`src/rtl/rst_seq_pkg.sv`:
```
// Shared types and width helpers for the staged reset sequencer.
package rst_seq_pkg;

  typedef enum logic [1:0] {
    S_LOCKWAIT = 2'd0,
    S_HOLD     = 2'd1,
    S_REL      = 2'd2,
    S_RUN      = 2'd3
  } seq_state_e;

  localparam int unsigned LOSS_CNT_W = 8;

  // Bits needed to hold the values 0 .. n_vals-1 (at least one bit).
  function automatic int unsigned cnt_w(input int unsigned n_vals);
    return (n_vals < 2) ? 1 : $clog2(n_vals);
  endfunction

endpackage

```
`src/rtl/rst_dom_hold.sv`:
```
// One domain's reset flop: follows the sequencer, plus a local soft-reset hold.
module rst_dom_hold
  import rst_seq_pkg::*;
#(
  parameter int unsigned HOLD_CYCLES = 16
) (
  input  logic w_pll_clkout1_bufgout,
  input  logic w_rst,
  input  logic seq_rst_c,
  input  logic req,
  output logic dom_rst,
  output logic dom_rst_c
);

  localparam int unsigned HOLD_W = cnt_w(HOLD_CYCLES);
  localparam logic [HOLD_W-1:0] HOLD_LAST = HOLD_W'(HOLD_CYCLES - 1);

  logic              seq_q;
  logic              act_q;
  logic              act_d;
  logic [HOLD_W-1:0] cnt_q;
  logic [HOLD_W-1:0] cnt_d;

  // Local request/hold: honoured only once the sequencer has let this domain go.
  always_comb begin
    act_d = act_q;
    cnt_d = cnt_q;
    if (seq_rst_c) begin
      act_d = 1'b0;
      cnt_d = '0;
    end else if (!seq_q && req) begin
      act_d = 1'b1;
      cnt_d = '0;
    end else if (act_q) begin
      if (cnt_q == HOLD_LAST) begin
        act_d = 1'b0;
        cnt_d = '0;
      end else begin
        cnt_d = cnt_q + HOLD_W'(1);
      end
    end
  end

  assign dom_rst_c = seq_rst_c | act_d;

  // Register the domain reset and its bookkeeping.
  always_ff @(posedge w_pll_clkout1_bufgout) begin
    if (w_rst) begin
      seq_q   <= 1'b1;
      act_q   <= 1'b0;
      cnt_q   <= '0;
      dom_rst <= 1'b1;
    end else begin
      seq_q   <= seq_rst_c;
      act_q   <= act_d;
      cnt_q   <= cnt_d;
      dom_rst <= dom_rst_c;
    end
  end

endmodule

```
`src/rtl/rst_seq_ctrl.sv`:
```
// PLL-lock qualified, staged multi-domain reset sequencer.
module rst_seq_ctrl
  import rst_seq_pkg::*;
#(
  parameter int unsigned NUM_DOMAINS = 4,
  parameter int unsigned SYNC_STAGES = 2,
  parameter int unsigned LOCK_FILTER = 8,
  parameter int unsigned HOLD_CYCLES = 16,
  parameter int unsigned STAGE_GAP   = 8
) (
  input  logic                   SYSCLK,
  input  logic                   SYSRST,
  input  logic                   PLL_LOCKED,
  input  logic                   SOFT_RST,
  input  logic [NUM_DOMAINS-1:0] DOM_SOFT_RST,
  input  logic                   LOCK_LOSS_CLR,
  output logic [NUM_DOMAINS-1:0] DOM_RST,
  output logic                   ALL_RELEASED,
  output logic                   SEQ_BUSY,
  output logic                   LOCK_LOSS_STICKY,
  output logic [LOSS_CNT_W-1:0]  LOCK_LOSS_CNT
);

  localparam int unsigned FILT_W = cnt_w(LOCK_FILTER);
  localparam int unsigned HOLD_W = cnt_w(HOLD_CYCLES);
  localparam int unsigned GAP_W  = cnt_w(STAGE_GAP);
  localparam int unsigned STG_W  = cnt_w(NUM_DOMAINS);
  localparam logic [FILT_W-1:0] FILT_LAST = FILT_W'(LOCK_FILTER - 1);
  localparam logic [HOLD_W-1:0] HOLD_LAST = HOLD_W'(HOLD_CYCLES - 1);
  localparam logic [GAP_W-1:0]  GAP_LAST  = GAP_W'(STAGE_GAP - 1);
  localparam logic [STG_W-1:0]  STG_LAST  = STG_W'(NUM_DOMAINS - 1);

  if (NUM_DOMAINS < 1 || NUM_DOMAINS > 16) begin : g_bad_num_domains
    $error("rst_seq_ctrl: NUM_DOMAINS must be 1..16");
  end
  if (SYNC_STAGES < 2 || SYNC_STAGES > 4) begin : g_bad_sync_stages
    $error("rst_seq_ctrl: SYNC_STAGES must be 2..4");
  end
  if (LOCK_FILTER < 1 || HOLD_CYCLES < 1 || STAGE_GAP < 1) begin : g_bad_counts
    $error("rst_seq_ctrl: LOCK_FILTER, HOLD_CYCLES and STAGE_GAP must be >= 1");
  end

  seq_state_e             state_q, state_d;
  logic [SYNC_STAGES-1:0] sync_q;
  logic                   lk_s;
  logic                   loss_c;
  logic [FILT_W-1:0]      filt_q, filt_d;
  logic [HOLD_W-1:0]      hold_q, hold_d;
  logic [GAP_W-1:0]       gap_q, gap_d;
  logic [STG_W-1:0]       stage_q, stage_d;
  logic [NUM_DOMAINS-1:0] seq_rst_c;
  logic [NUM_DOMAINS-1:0] dom_rst_c;

  // PLL lock synchroniser.
  always_ff @(posedge SYSCLK) begin
    if (SYSRST) sync_q <= '0;
    else        sync_q <= {sync_q[SYNC_STAGES-2:0], PLL_LOCKED};
  end

  assign lk_s   = sync_q[SYNC_STAGES-1];
  assign loss_c = ~lk_s & (state_q != S_LOCKWAIT);

  // Sequencer state and counters.
  always_ff @(posedge SYSCLK) begin
    if (SYSRST) begin
      state_q <= S_LOCKWAIT;
      filt_q  <= '0;
      hold_q  <= '0;
      gap_q   <= '0;
      stage_q <= '0;
    end else begin
      state_q <= state_d;
      filt_q  <= filt_d;
      hold_q  <= hold_d;
      gap_q   <= gap_d;
      stage_q <= stage_d;
    end
  end

  // Next state: lock loss beats soft reset beats normal progress.
  always_comb begin
    state_d = state_q;
    filt_d  = filt_q;
    hold_d  = hold_q;
    gap_d   = gap_q;
    stage_d = stage_q;
    if (loss_c) begin
      state_d = S_LOCKWAIT;
      filt_d  = '0;
      hold_d  = '0;
      gap_d   = '0;
      stage_d = '0;
    end else if (SOFT_RST && state_q != S_LOCKWAIT) begin
      state_d = S_HOLD;
      hold_d  = '0;
      gap_d   = '0;
      stage_d = '0;
    end else begin
      case (state_q)
        S_LOCKWAIT: begin
          if (!lk_s) begin
            filt_d = '0;
          end else if (filt_q == FILT_LAST) begin
            filt_d  = '0;
            hold_d  = '0;
            state_d = S_HOLD;
          end else begin
            filt_d = filt_q + FILT_W'(1);
          end
        end
        S_HOLD: begin
          if (hold_q == HOLD_LAST) begin
            hold_d  = '0;
            gap_d   = '0;
            stage_d = STG_W'(1);
            state_d = (NUM_DOMAINS == 1) ? S_RUN : S_REL;
          end else begin
            hold_d = hold_q + HOLD_W'(1);
          end
        end
        S_REL: begin
          if (gap_q == GAP_LAST) begin
            gap_d = '0;
            if (stage_q == STG_LAST) begin
              stage_d = '0;
              state_d = S_RUN;
            end else begin
              stage_d = stage_q + STG_W'(1);
            end
          end else begin
            gap_d = gap_q + GAP_W'(1);
          end
        end
        default: ;
      endcase
    end
  end

  // Domains the sequencer holds after this edge: all until release, then those not yet reached.
  always_comb begin
    seq_rst_c = '0;
    for (int k = 0; k < int'(NUM_DOMAINS); k++) begin
      case (state_d)
        S_LOCKWAIT, S_HOLD: seq_rst_c[k] = 1'b1;
        S_REL:              seq_rst_c[k] = (STG_W'(k) >= stage_d);
        default:            seq_rst_c[k] = 1'b0;
      endcase
    end
  end

  for (genvar k = 0; k < int'(NUM_DOMAINS); k++) begin : g_dom
    rst_dom_hold #(
      .HOLD_CYCLES(HOLD_CYCLES)
    ) u_dom_hold (
      .w_pll_clkout1_bufgout(SYSCLK),
      .w_rst                (SYSRST),
      .seq_rst_c            (seq_rst_c[k]),
      .req                  (DOM_SOFT_RST[k]),
      .dom_rst              (DOM_RST[k]),
      .dom_rst_c            (dom_rst_c[k])
    );
  end

  // Status flags registered alongside the domain resets.
  always_ff @(posedge SYSCLK) begin
    if (SYSRST) begin
      ALL_RELEASED <= 1'b0;
      SEQ_BUSY     <= 1'b1;
    end else begin
      ALL_RELEASED <= ~|dom_rst_c;
      SEQ_BUSY     <= (state_d != S_RUN);
    end
  end

  // Lock-loss statistics; a new loss wins over a same-cycle clear.
  always_ff @(posedge SYSCLK) begin
    if (SYSRST) begin
      LOCK_LOSS_STICKY <= 1'b0;
      LOCK_LOSS_CNT    <= '0;
    end else if (loss_c) begin
      LOCK_LOSS_STICKY <= 1'b1;
      if (LOCK_LOSS_CLR)        LOCK_LOSS_CNT <= LOSS_CNT_W'(1);
      else if (~&LOCK_LOSS_CNT) LOCK_LOSS_CNT <= LOCK_LOSS_CNT + LOSS_CNT_W'(1);
    end else if (LOCK_LOSS_CLR) begin
      LOCK_LOSS_STICKY <= 1'b0;
      LOCK_LOSS_CNT    <= '0;
    end
  end

endmodule

```
`config.mk`:
```
export PLATFORM = asap7
export DESIGN_NAME = rst_seq_ctrl
export DESIGN_NICKNAME = d
export VERILOG_FILES = /design/src/rtl/rst_seq_pkg.sv /design/src/rtl/rst_dom_hold.sv /design/src/rtl/rst_seq_ctrl.sv
export SDC_FILE = /design/constraint.sdc
export NUM_CORES = 1
export LEC_CHECK = 0
export ABC_CLOCK_PERIOD_IN_PS = 210
export BUFFER_PORTS_ARGS = -buffer_cell BUFx4_ASAP7_75t_R
export CORE_MARGIN = 0.75
export CORE_UTILIZATION = 48
export CORNER = BC
export DETAILED_ROUTE_END_ITERATION = 10
export PLACE_DENSITY = 0.71
export SLEW_MARGIN = 10
export SYNTH_ARGS = -nofsm -noshare
export SYNTH_HDL_FRONTEND = slang
export SYNTH_SLANG_ARGS = --single-unit
```
`constraint.sdc`:
```
# times in ps, capacitances in fF
create_clock -name SYSCLK -period 210 [get_ports SYSCLK]
set_input_delay 21 -clock SYSCLK [delete_from_list [all_inputs] [get_ports SYSCLK]]
set_output_delay 21 -clock SYSCLK [all_outputs]
set_load 1 [all_outputs]
```
# Yosys cells after proc, flatten, opt, wreduce, memory -nomap -nowiden
# Cells that the tools add are included.
[word_totals] register_bits=55 in_bits=9 elab_cells=145
[op_classes] addsub=9 order_cmp=3 eq_ne=17 muxes=53 n_bitwise=7 n_reduce_logical=30
[ops] cell="$mux 8" count=4
[ops] cell="$mux 4" count=7
[ops] cell="$mux 2" count=12
[ops] cell="$add 4x1->4 const B" count=5
[ops] cell="$eq 4x4->1 const B" count=5
[ops] cell="$mux 1" count=19
[ops] cell="$reduce_or 3->1" count=6
[ops] cell="$mux 3" count=4
[ops] cell="$ne 2x2->1 const B" count=5
[ops] cell="$add 8x1->8 const B" count=1
[ops] cell="$pmux 4 s2" count=1
[ops] cell="$reduce_and 8->1" count=1
[ops] cell="$reduce_bool 2->1" count=4
[ops] cell="$add 3x1->3 const B" count=2
[ops] cell="$eq 2x2->1 const B" count=3
[ops] cell="$eq 3x3->1 const B" count=2
[ops] cell="$pmux 1 s2" count=3
[ops] cell="$pmux 2 s3" count=1
[ops] cell="$pmux 3 s2" count=1
[ops] cell="$reduce_and 2->1" count=3
[ops] cell="$logic_and 1x1->1" count=5
[ops] cell="$logic_not 1->1" count=5
[ops] cell="$eq 2x1->1 const B" count=2
[ops] cell="$ge 1x2->1 const A" count=2
[ops] cell="10 further kinds" count=16

# Depth between registers and ports, before layout
# Gate-level depths: netlist of run 1.
[logic_depth] word_depth=13 mapped_depth=8 mapped_depth_nobuf=7

# Hierarchy
# A second synthesis of run 1 with hierarchy kept.
[hier_totals] cells_unflattened=280 hier_area_um2=37.325
[by_module_without_submodules] mod="rst_seq_ctrl" n_inst=1 cells_per_inst=168 area_each_um2=20.529 seq_area_each_um2=7.873
[by_module_without_submodules] mod="rst_dom_hold" n_inst=4 cells_per_inst=28 area_each_um2=4.199 seq_area_each_um2=2.041

# Worst setup path before layout of run 1
# OpenSTA, ideal clock, no wires.
[synth_timing] path_kind="register -> register" from="reg hold_q[0]" to="reg g_dom[0].u_dom_hold.cnt_q[1]" setup_ps=15.4 t_arrival_ps=221.8 path_slack_ps=-27.2 path_stages_with_launch=9 cell_sequence="DFFHQNx1 OR4x1 OR3x1 BUFx6f AO21x2 INVx4 OA31x2 AO21x2 AND4x2"
[synth_via] elab_chain_len=9 word_cells_on_any_way=16
[synth_rtl] element="start: declaration" line="rst_seq_ctrl.sv:48" source="logic [HOLD_W-1:0] hold_q, hold_d;"
[synth_rtl] element="start signal: assignment" line="rst_seq_ctrl.sv:74" source="hold_q <= hold_d;"
[synth_rtl] element="$eq 4x4->1 (*)" line="rst_seq_ctrl.sv:112" source="if (hold_q == HOLD_LAST) begin"
[synth_rtl] element="$mux 2" line="rst_seq_ctrl.sv:112"
[synth_rtl] element="$pmux 2 s3" line="rst_seq_ctrl.sv:99" source="case (state_q)"
[synth_rtl] element="$mux 2" line="rst_seq_ctrl.sv:93" source="end else if (SOFT_RST && state_q != S_LOCKWAIT) begin"
[synth_rtl] element="$mux 2" line="rst_seq_ctrl.sv:87" source="if (loss_c) begin"
[synth_rtl] element="$eq 2x1->1 / $logic_not 2->1 (equally long branches)" line="rst_seq_ctrl.sv:143" source="case (state_d)"
[synth_rtl] element="$reduce_or 2->1" line="rst_seq_ctrl.sv:143"
[synth_rtl] element="$pmux 1 s2 (*)" line="rst_seq_ctrl.sv:143"
[synth_rtl] element="$reduce_or 3->1 (no line) (*)"
[synth_rtl] element="end signal: assignment" line="rst_dom_hold.sv:56" source="cnt_q <= cnt_d;"
[synth_rtl] element="end: declaration" line="rst_dom_hold.sv:21" source="logic [HOLD_W-1:0] cnt_q;"
# Mark *: on every way between the ends. The rest lies on a longest branch, timed or not.
# A chain may end at the register's enable or synchronous reset.

# Worst setup path after layout of run 1
[layout_timing] from="reg hold_q[0]" to="reg g_dom[0].u_dom_hold.cnt_q[2]"
# The elaborated chain is that of the path after synthesis.

==> results of run 1 <==
routing by layer:
layer	global-route usage	up-vias	wire length (µm)
M1	-	1001	-
M2	0.1528	1265	225
M3	0.1339	62	262
M4	0.02191	14	25
M5	0.01948	0	11
M6	0	0	0
M7	0	-	0
kinds of logic after synthesis:
kind of cell | Yosys count | synth area share
AND/OR/NAND/NOR | 108 | 0.2825
buffers and inverters | 41 | 0.06309
XOR/XNOR | 15 | 0.06716
flip-flops | 54 | 0.4396
AO/OA/AOI/OAI | 45 | 0.1477
path summary, 6_finish.rpt:
kind,endpoint,startpoint,cells past startpoint
worst min-delay path,sync_q[1],SYSRST,3
worst max register to register,g_dom[0].u_dom_hold.cnt_q[2],hold_q[0],7
worst min register to register,sync_q[1],sync_q[0],1
worst max-delay path,g_dom[0].u_dom_hold.cnt_q[2],hold_q[0],7
power breakdown:
part	switching [mW]	internal (mW)
Sequential	0.000503	0.386
Clock	0.123	0.140
Combinational	0.00825	0.00998
Total	0.132	0.536
sequential cells by signal, indices dropped and copies added (netlist names), 2 cells and up:
name,flops
LOCK_LOSS_CNT,8
filt_q,3
g_dom.u_dom_hold.act_q,4
g_dom.u_dom_hold.cnt_q,16
g_dom.u_dom_hold.dom_rst,4
g_dom.u_dom_hold.seq_q,4
gap_q,3
hold_q,4
stage_q,2
state_q,2
sync_q,2
layout by cell type (no fill, tap or decap), types with 2 or more instances in the layout:
cell type | Yosys | final
AND3x1 | 14 | 13
DFFHQNx1 | 54 | 52
AND2x2 | 18 | 15
INVx1 | 29 | 29
AND2x4 | 0 | 3
DFFHQNx2 | 0 | 2
AO21x2 | 2 | 2
OAI21x1 | 9 | 9
AOI21x1 | 5 | 5
BUFx4 | 0 | 23
BUFx2 | 5 | 12
AO32x1 | 4 | 4
OA31x2 | 2 | 2
NAND2x1 | 21 | 21
OR3x1 | 12 | 11
OA211x2 | 5 | 5
OR4x1 | 10 | 10
AND4x1 | 2 | 2
NOR2x1 | 16 | 16
AO21x1 | 6 | 6
XOR2x2 | 11 | 11
AND4x2 | 2 | 2
OR2x2 | 6 | 6
OR5x1 | 3 | 3
BUFx3 | 3 | 28
BUFx6f | 1 | 3
AOI211x1 | 2 | 2
XNOR2x2 | 4 | 4
OA21x2 | 8 | 8
tightest hold or removal path, cell delays in order:
cell	delay [ps]
BUFx2	10
BUFx4	20
NOR2x1	7
through the flow:
stage	setup TNS (ps)	area (µm²)	setup slack, ps
after floorplan	-210.3	36.13	-25.04
after global placement	0	41.99	0.4860
after detailed placement	-0.03370	41.99	-0.03370
after CTS	0	43.67	1.219
after global routing	-7.263	44.09	-2.657
final	0	44.09	1.201
area by class of cell:
| class | count | area (µm²) |
|---|---|---|
| repair buffers | 61 | 5.745 |
| clock buffers | 8 | 1.152 |
| flip-flops and latches | 54 | 15.78 |
| multi-input cells | 168 | 18.12 |
| well taps | 62 | 1.808 |
| fillers | 350 | 27.77 |
| inverters | 32 | 1.487 |
repair_timing:
action | 4_1_cts | 5_1_grt
endpoints found under the setup margin | 1 | 10
pin swaps | 2 | 4
resized for setup | 0 | 3
hold buffers | 6 | 1
hold endpoints to repair | 6 | 2
setup buffers | 1 | 3
==> results.md, run 1 <==
* Outcome: finished, final reports clean
* CP most frequent cell: AO21x2
* Tmin final at 208.8 ps
* Syn. warnings at 1
* All-Layer GR Usage at 0.06750
* Root Driver: BUFx2
* Final Max Slew Viols at 0
* Mean routed wirelength per cell at 1.361 µm
* Top cells by count, synth: DFFHQNx1 (54), INVx1 (29), NAND2x1 (21), AND2x2 (18), NOR2x1 (16)
* Endpoints failing setup at 0
* Row count at 31
* Core area at 71.86 µm²
* Leakage power at 31.02 nW
* CTS sink cnt at 54
* Iteration-0 DRC Markers at 65
* Worst skew pair latency at 43 ps
* Util after Layout at 0.6135
* Area of the die at 102.8 µm²
* I/O pin total at 24
* Critical path class: register to register
* Top FF cell, synth: DFFHQNx1
* Fin cells at 385
* Area grow syn2layout at 23.08%
* Synth Instances at 263
* Crit share post-route at 0.9943
* Share of post-route cells with drive strength above 1 at 0.4211
* Worst Hold Class: input pin to register
* Skew final at 3.916 ps
* DR vias at 2,342
* CP Buf/Inv Count at 1
* PD cells at 15,150 nW/µm²
* FFs w/ async S/R, synth at 0
* R2r setup slk at 1 ps
* Synth Register Bits at 54
* RSZ-0062 raised after global routing: true
* Worst IR Drop VDD at 6.251 mV
* Startpoint Class: register
* Largest fanout on the critical path at 8
* Vias in the first global route at 2,192
* Yosys top cell area share at 0.4396
* Syn avg cell area at 0.1362 µm²
* DRC viols at 0
* Family with the most delay on the worst path: simple AND/OR/NAND/NOR gates
* CP max stage cell: DFFHQNx2
* Critical path data required time at 244 ps
* Final hold violation count at 0
* Achievable Freq at 4789 MHz
* Register area share after synthesis at 0.4396
* Yosys cell types at 35
* Clock buffer count from CTS at 5
* Clk slew on worst S/H paths at 34 ps
* First-pass GRT wire length at 896 µm
* Hold slack final at 1.655 ps
* Pin count of the biggest net entering global routing at 17
* TritonCTS clock tree: built
* IO buf count at 23
* DRT Pass-1 Iters at 2
* Max_slew headroom at 0.8792
* Post-DP HPWL at 400.9 µm
* CTS Buffer Depth at 2
* Antenna viol nets, final at 0
* Die Ht at 10.14 µm
* Largest cells by area after synthesis: DFFHQNx1 (44%), NAND2x1 (5.1%), XOR2x2 (4.9%)
* Final nets at 331
* Drt total wl at 524 µm
* GRT overflow at 0
* Max incr delay on CP at 47 ps
* Dominant cell type by area after synthesis: DFFHQNx1
* Die W at 10.14 µm
* CP Capture Type: register
* H-tree depth at 2
* CP Cell Sequence: OR4x1 > OR3x1 > AO21x2 > INVx4 > OA31x2 > AO21x2 > AND4x2
* WP data arrival at 243 ps
* Starting density of the core at 0.4985
* Worst-margin pin slew at 38.66 ps
* Vias/cell at 6.083
* Max-Cap Viols at 0
* Net Count, Synth at 272
* Diode count at 0
* Synthesized cell area at 35.82 µm²
* Pwr Total at 667.7 µW
* GP Congestion at 0.5114
* Cells after DPL at 366
* Most common cell in the netlist: DFFHQNx1
Power figures use the tool's default switching activity.
==> run 2: changes to the inputs <==
- CELL_PAD_IN_SITES_DETAIL_PLACEMENT: default -> 0
- CELL_PAD_IN_SITES_GLOBAL_PLACEMENT: default -> 2
- CORE_UTILIZATION: 48 -> 36
- PLACE_DENSITY: 0.71 -> default
- PLACE_DENSITY_LB_ADDON: default -> 0.1
==> results.md, run 2 (same netlist as run 1, synthesis figures left out) <==
* Outcome: finished, final reports clean
* IO buf count at 23
* Skew final at 5.709 ps
* Final Max Slew Viols at 0
* Row count at 36
* Vias/cell at 5.757
* Max reg flops at 16
* DRT Pass-1 Iters at 2
* Clock buffer count from CTS at 5
* H-tree depth at 2
* Share of post-route cells with drive strength above 1 at 0.4251
* Final hold violation count at 0
* Core area at 96.58 µm²
* CTS Buffer Depth at 2
* RSZ-0062 raised after global routing: true
* Pin count of the biggest net entering global routing at 16
* CP Capture Type: register
* DR vias at 2,297
* Area of the die at 131.7 µm²
* Die Ht at 11.48 µm
* Worst IR Drop VDD at 4.171 mV
* Achievable Freq at 4789 MHz
* Critical path class: register to register
* Post-DP HPWL at 433.9 µm
* Max_slew headroom at 0.8853
* Commonest non-fill, non-tap cell in the layout: DFFHQNx1
* Worst Hold Class: input pin to register
* Commonest cells after routing, fill and taps aside: DFFHQNx1 (53), BUFx3 (35), INVx1 (29)
* WP data arrival at 241 ps
* Iteration-0 DRC Markers at 41
* Worst skew pair latency at 43 ps
* Setup Total Neg Slack at 0 ps
* Diode count at 0
* All-Layer GR Usage at 0.05336
* Largest regs: g_dom.u_dom_hold.cnt_q: 16 flops, LOCK_LOSS_CNT: 8 flops
* Tmin final at 208.8 ps
* First-pass GRT wire length at 939 µm
* I/O pin total at 24
* GRT overflow at 0
* Critical path data required time at 243 ps
* Worst-margin pin slew at 36.70 ps
* CTS sink cnt at 54
* Crit share post-route at 0.9943
* Max-Cap Viols at 0
* Largest register by flop count: g_dom.u_dom_hold.cnt_q
* Mean routed wirelength per cell at 1.401 µm
* Antenna viol nets, final at 0
* Area grow syn2layout at 22.91%
* Root Driver: BUFx2
* GP Congestion at 0.5339
* Startpoint Class: register
* Finished Cell Area at 44.03 µm²
* Largest fanout on the critical path at 8
* Vias in the first global route at 2,155
* TritonCTS clock tree: built
* Drt total wl at 559 µm
* PD cells at 13,010 nW/µm²
* Endpoints failing setup at 0
* Final nets at 336
* Die W at 11.48 µm
* Clk slew on worst S/H paths at 36 ps
* Starting density of the core at 0.3709
* Area post-placement at 42.60 µm²
* Leakage power at 30.64 nW
* DRC viols at 0
[run 2: final timing paths]
check              from                      endpoint  slack, ps  depth (start not counted)
max           hold_q[0]  g_dom[0].u_dom_hold.cnt_q[2]          1                          7
min          PLL_LOCKED                     sync_q[0]          4                          3
min reg2reg   sync_q[0]                     sync_q[1]         34                          1
max reg2reg   hold_q[0]  g_dom[0].u_dom_hold.cnt_q[2]          1                          7
[run 2: final cells by class]
cell class	count	area, µm²
fillers	502	52.55
multi-input cells	168	18.06
flip-flops and latches	54	15.76
repair buffers	66	6.065
well taps	72	2.100
inverters	32	1.487
clock buffers	6	0.4811
clock inverters	1	0.07290
[run 2: timing repair]
| item | in CTS | in global routing |
|---|---|---|
| endpoints found under the hold margin | 6 | 1 |
| setup endpoints to repair | 0 | 14 |
| setup buffers | 0 | 4 |
| hold buffers | 6 | 1 |
| gates resized for setup | 0 | 1 |
[run 2: where the power goes]
group | internal [mW] | switching [mW]
logic | 0.0104 | 0.00837
clock network | 0.0471 | 0.121
registers | 0.386 | 0.000523
total | 0.443 | 0.130
[run 2: metal layers]
metal,vias to the layer above,global-route usage,wire length [µm]
M1,1010,-,-
M2,1228,0.1263,260
M3,49,0.1012,264
M4,10,0.01835,26
M5,0,0.01435,8
M6,0,0,0
M7,-,0,0
[run 2: through the flow]
stage	worst slack, ps	cells	hold WS, ps	power, mW	util
after floorplan	-25.04	263	16.26	0.4083	-
after global placement	0.4869	381	32.85	0.4182	0.4411
after detailed placement	-0.7091	381	33.17	0.4182	0.4411
after CTS	0.9062	394	1.310	0.5780	0.4514
after global routing	-3.875	399	0.3709	0.5902	0.4559
final	1.197	399	3.585	0.5730	0.4559
[run 2: worst max-delay path: stages (launching register included)]
cell and delay, ps:
DFFHQNx2 47, OR4x1 27, OR3x1 24, AO21x2 22
INVx4 6, OA31x2 23, AO21x2 22, AND4x2 27
==> run 3: changes to the inputs <==
- CAP_MARGIN: default -> 25
- PLACE_DENSITY: default -> 0.75
- PLACE_DENSITY_LB_ADDON: 0.1 -> default
==> results.md, run 3 (same netlist as run 1, synthesis figures left out) <==
* Achievable Freq at 4756 MHz
* Failing checks: negative setup slack
* Crit share post-route at 1.001
* Worst IR Drop VDD at 5.882 mV
* H-tree depth at 2
* Worst Hold Class: input pin to register
* Worst skew pair latency at 44 ps
* Die W at 11.48 µm
* Max-Cap Viols at 0
* CTS Buffer Depth at 2
* CP Cell Sequence: OR4x1 > OR3x1 > AO21x2 > INVx4 > OA31x2 > AO21x2 > AND4x2
* Setup ws final at -0.2660 ps
* Tmin final at 210.3 ps
* Row count at 36
* Starting density of the core at 0.3709
* CP Capture Type: register
* Critical path data required time at 244 ps
* M2 wire length at 246 µm
* Skew final at 4.709 ps
* Commonest non-fill, non-tap cell in the layout: DFFHQNx1
* Max reg flops at 16
* Startpoint Class: register
* M3 WL at 269 µm
* Diode count at 0
* DR vias at 2,344
* RSZ-0062 raised after global routing: true
* TritonCTS clock tree: built
* Area grow syn2layout at 23.48%
* CP most frequent cell: AO21x2
* Worst-margin pin slew at 39.38 ps
* Max_slew headroom at 0.8770
* Pin count of the biggest net entering global routing at 17
* Largest fanout on the critical path at 8
* Drt total wl at 558 µm
* Antenna viol nets, final at 0
* Clk slew on worst S/H paths at 37 ps
* PD cells at 13,430 nW/µm²
* GP Congestion at 0.5372
* I/O pin total at 24
* Largest regs: g_dom.u_dom_hold.cnt_q: 16 flops, LOCK_LOSS_CNT: 8 flops
* Share of post-route cells with drive strength above 1 at 0.4299
* Clock buffer count from CTS at 5
* Max incr delay on CP at 48 ps
* Area of the die at 131.7 µm²
* DRT Pass-1 Iters at 3
* Endpoints failing setup at 1
* Outcome: finished, violations left
* Iteration-0 DRC Markers at 58
* Post-DP HPWL at 430.4 µm
* Final nets at 336
* Critical path class: register to register
* Leakage power at 30.72 nW
* Commonest cells after routing, fill and taps aside: DFFHQNx1 (52), BUFx3 (34), INVx1 (29)
* Fill count at 479
* Dpl ws at -1.079 ps
* Die Ht at 11.48 µm
* Final Max Slew Viols at 0
* Final hold violation count at 0
* WP data arrival at 244 ps
* DRC viols at 0
* CTS sink cnt at 54
* Core area at 96.58 µm²
* Mean routed wirelength per cell at 1.395 µm
* CP max stage cell: DFFHQNx2
* First-pass GRT wire length at 963 µm
* All-Layer GR Usage at 0.05436
* Setup Total Neg Slack at -0.2660 ps
* Largest register by flop count: g_dom.u_dom_hold.cnt_q
* Routed length on M4 at 28 µm
* Vias/cell at 5.860
* Root Driver: BUFx2
* GRT overflow at 0
* IO buf count at 23
* Vias in the first global route at 2,232
[run 3: layer usage]
layer  track usage  vias up  part of all wire
M1               -     1011                 -
M2          0.1250     1242              0.44
M3          0.1056       74              0.48
M4         0.01654       17             0.050
M5         0.01778        0             0.023
M6               0        0                 0
M7               0        -                 0
[run 3: what timing repair did]
| item | CTS | global route |
|---|---|---|
| endpoints found under the hold margin | 6 | 2 |
| pin swaps | 1 | 3 |
| resized for setup | 1 | 2 |
| hold buffers | 6 | 2 |
| endpoints found under the setup margin | 5 | 14 |
| setup buffers | 2 | 3 |
[run 3: cell type report]
type	count	area [µm²]	area share
sequential	54	15.78	0.3566
clock buffer	7	0.5978	0.01351
tap	72	2.100	0.04746
inverter	32	1.487	0.03362
timing repair buffer	66	6.051	0.1368
clock inverter	1	0.1021	0.002307
multi-input combinational	168	18.12	0.4097
[run 3: critical path, delay by kind of cell (launching register included)]
kind | cells | cell delay, ps
buffers and inverters | 1 | 6
and+or+nand+nor | 3 | 79
DFF | 1 | 48
AOI/OAI and AO/OA | 3 | 67
[run 3: where the power goes]
part	leakage [nW]	switching, mW	total [mW]	internal [mW]
clock network	0.473	0.128	0.188	0.0603
registers	8.66	0.000549	0.387	0.386
logic	21.6	0.00837	0.0191	0.0107
[run 3: path summary, 6_finish.rpt]
kind              startpoint                           end  slack, ps  cells after the start
max                hold_q[0]  g_dom[0].u_dom_hold.cnt_q[2]       -0.3                      7
min          DOM_SOFT_RST[0]  g_dom[0].u_dom_hold.cnt_q[0]          3                      3
max reg2reg        hold_q[0]  g_dom[0].u_dom_hold.cnt_q[2]       -0.3                      7
min reg2reg        sync_q[0]                     sync_q[1]         35                      1
[run 3: stage by stage]
stage / std cells / total power, mW / hold WS, ps / util / instance area (µm²)
6_report: 400 / 0.5941 / 2.752 / 0.4580 / 44.24
5_1_grt: 400 / 0.6092 / 1.351 / 0.4580 / 44.24
4_1_cts: 395 / 0.5975 / 0.6745 / 0.4531 / 43.75
3_5_place_dp: 379 / 0.4181 / 33.20 / 0.4393 / 42.43
3_3_place_gp: 379 / 0.4182 / 32.87 / 0.4393 / 42.43
2_1_floorplan: 263 / 0.4083 / 16.26 / - / 36.13
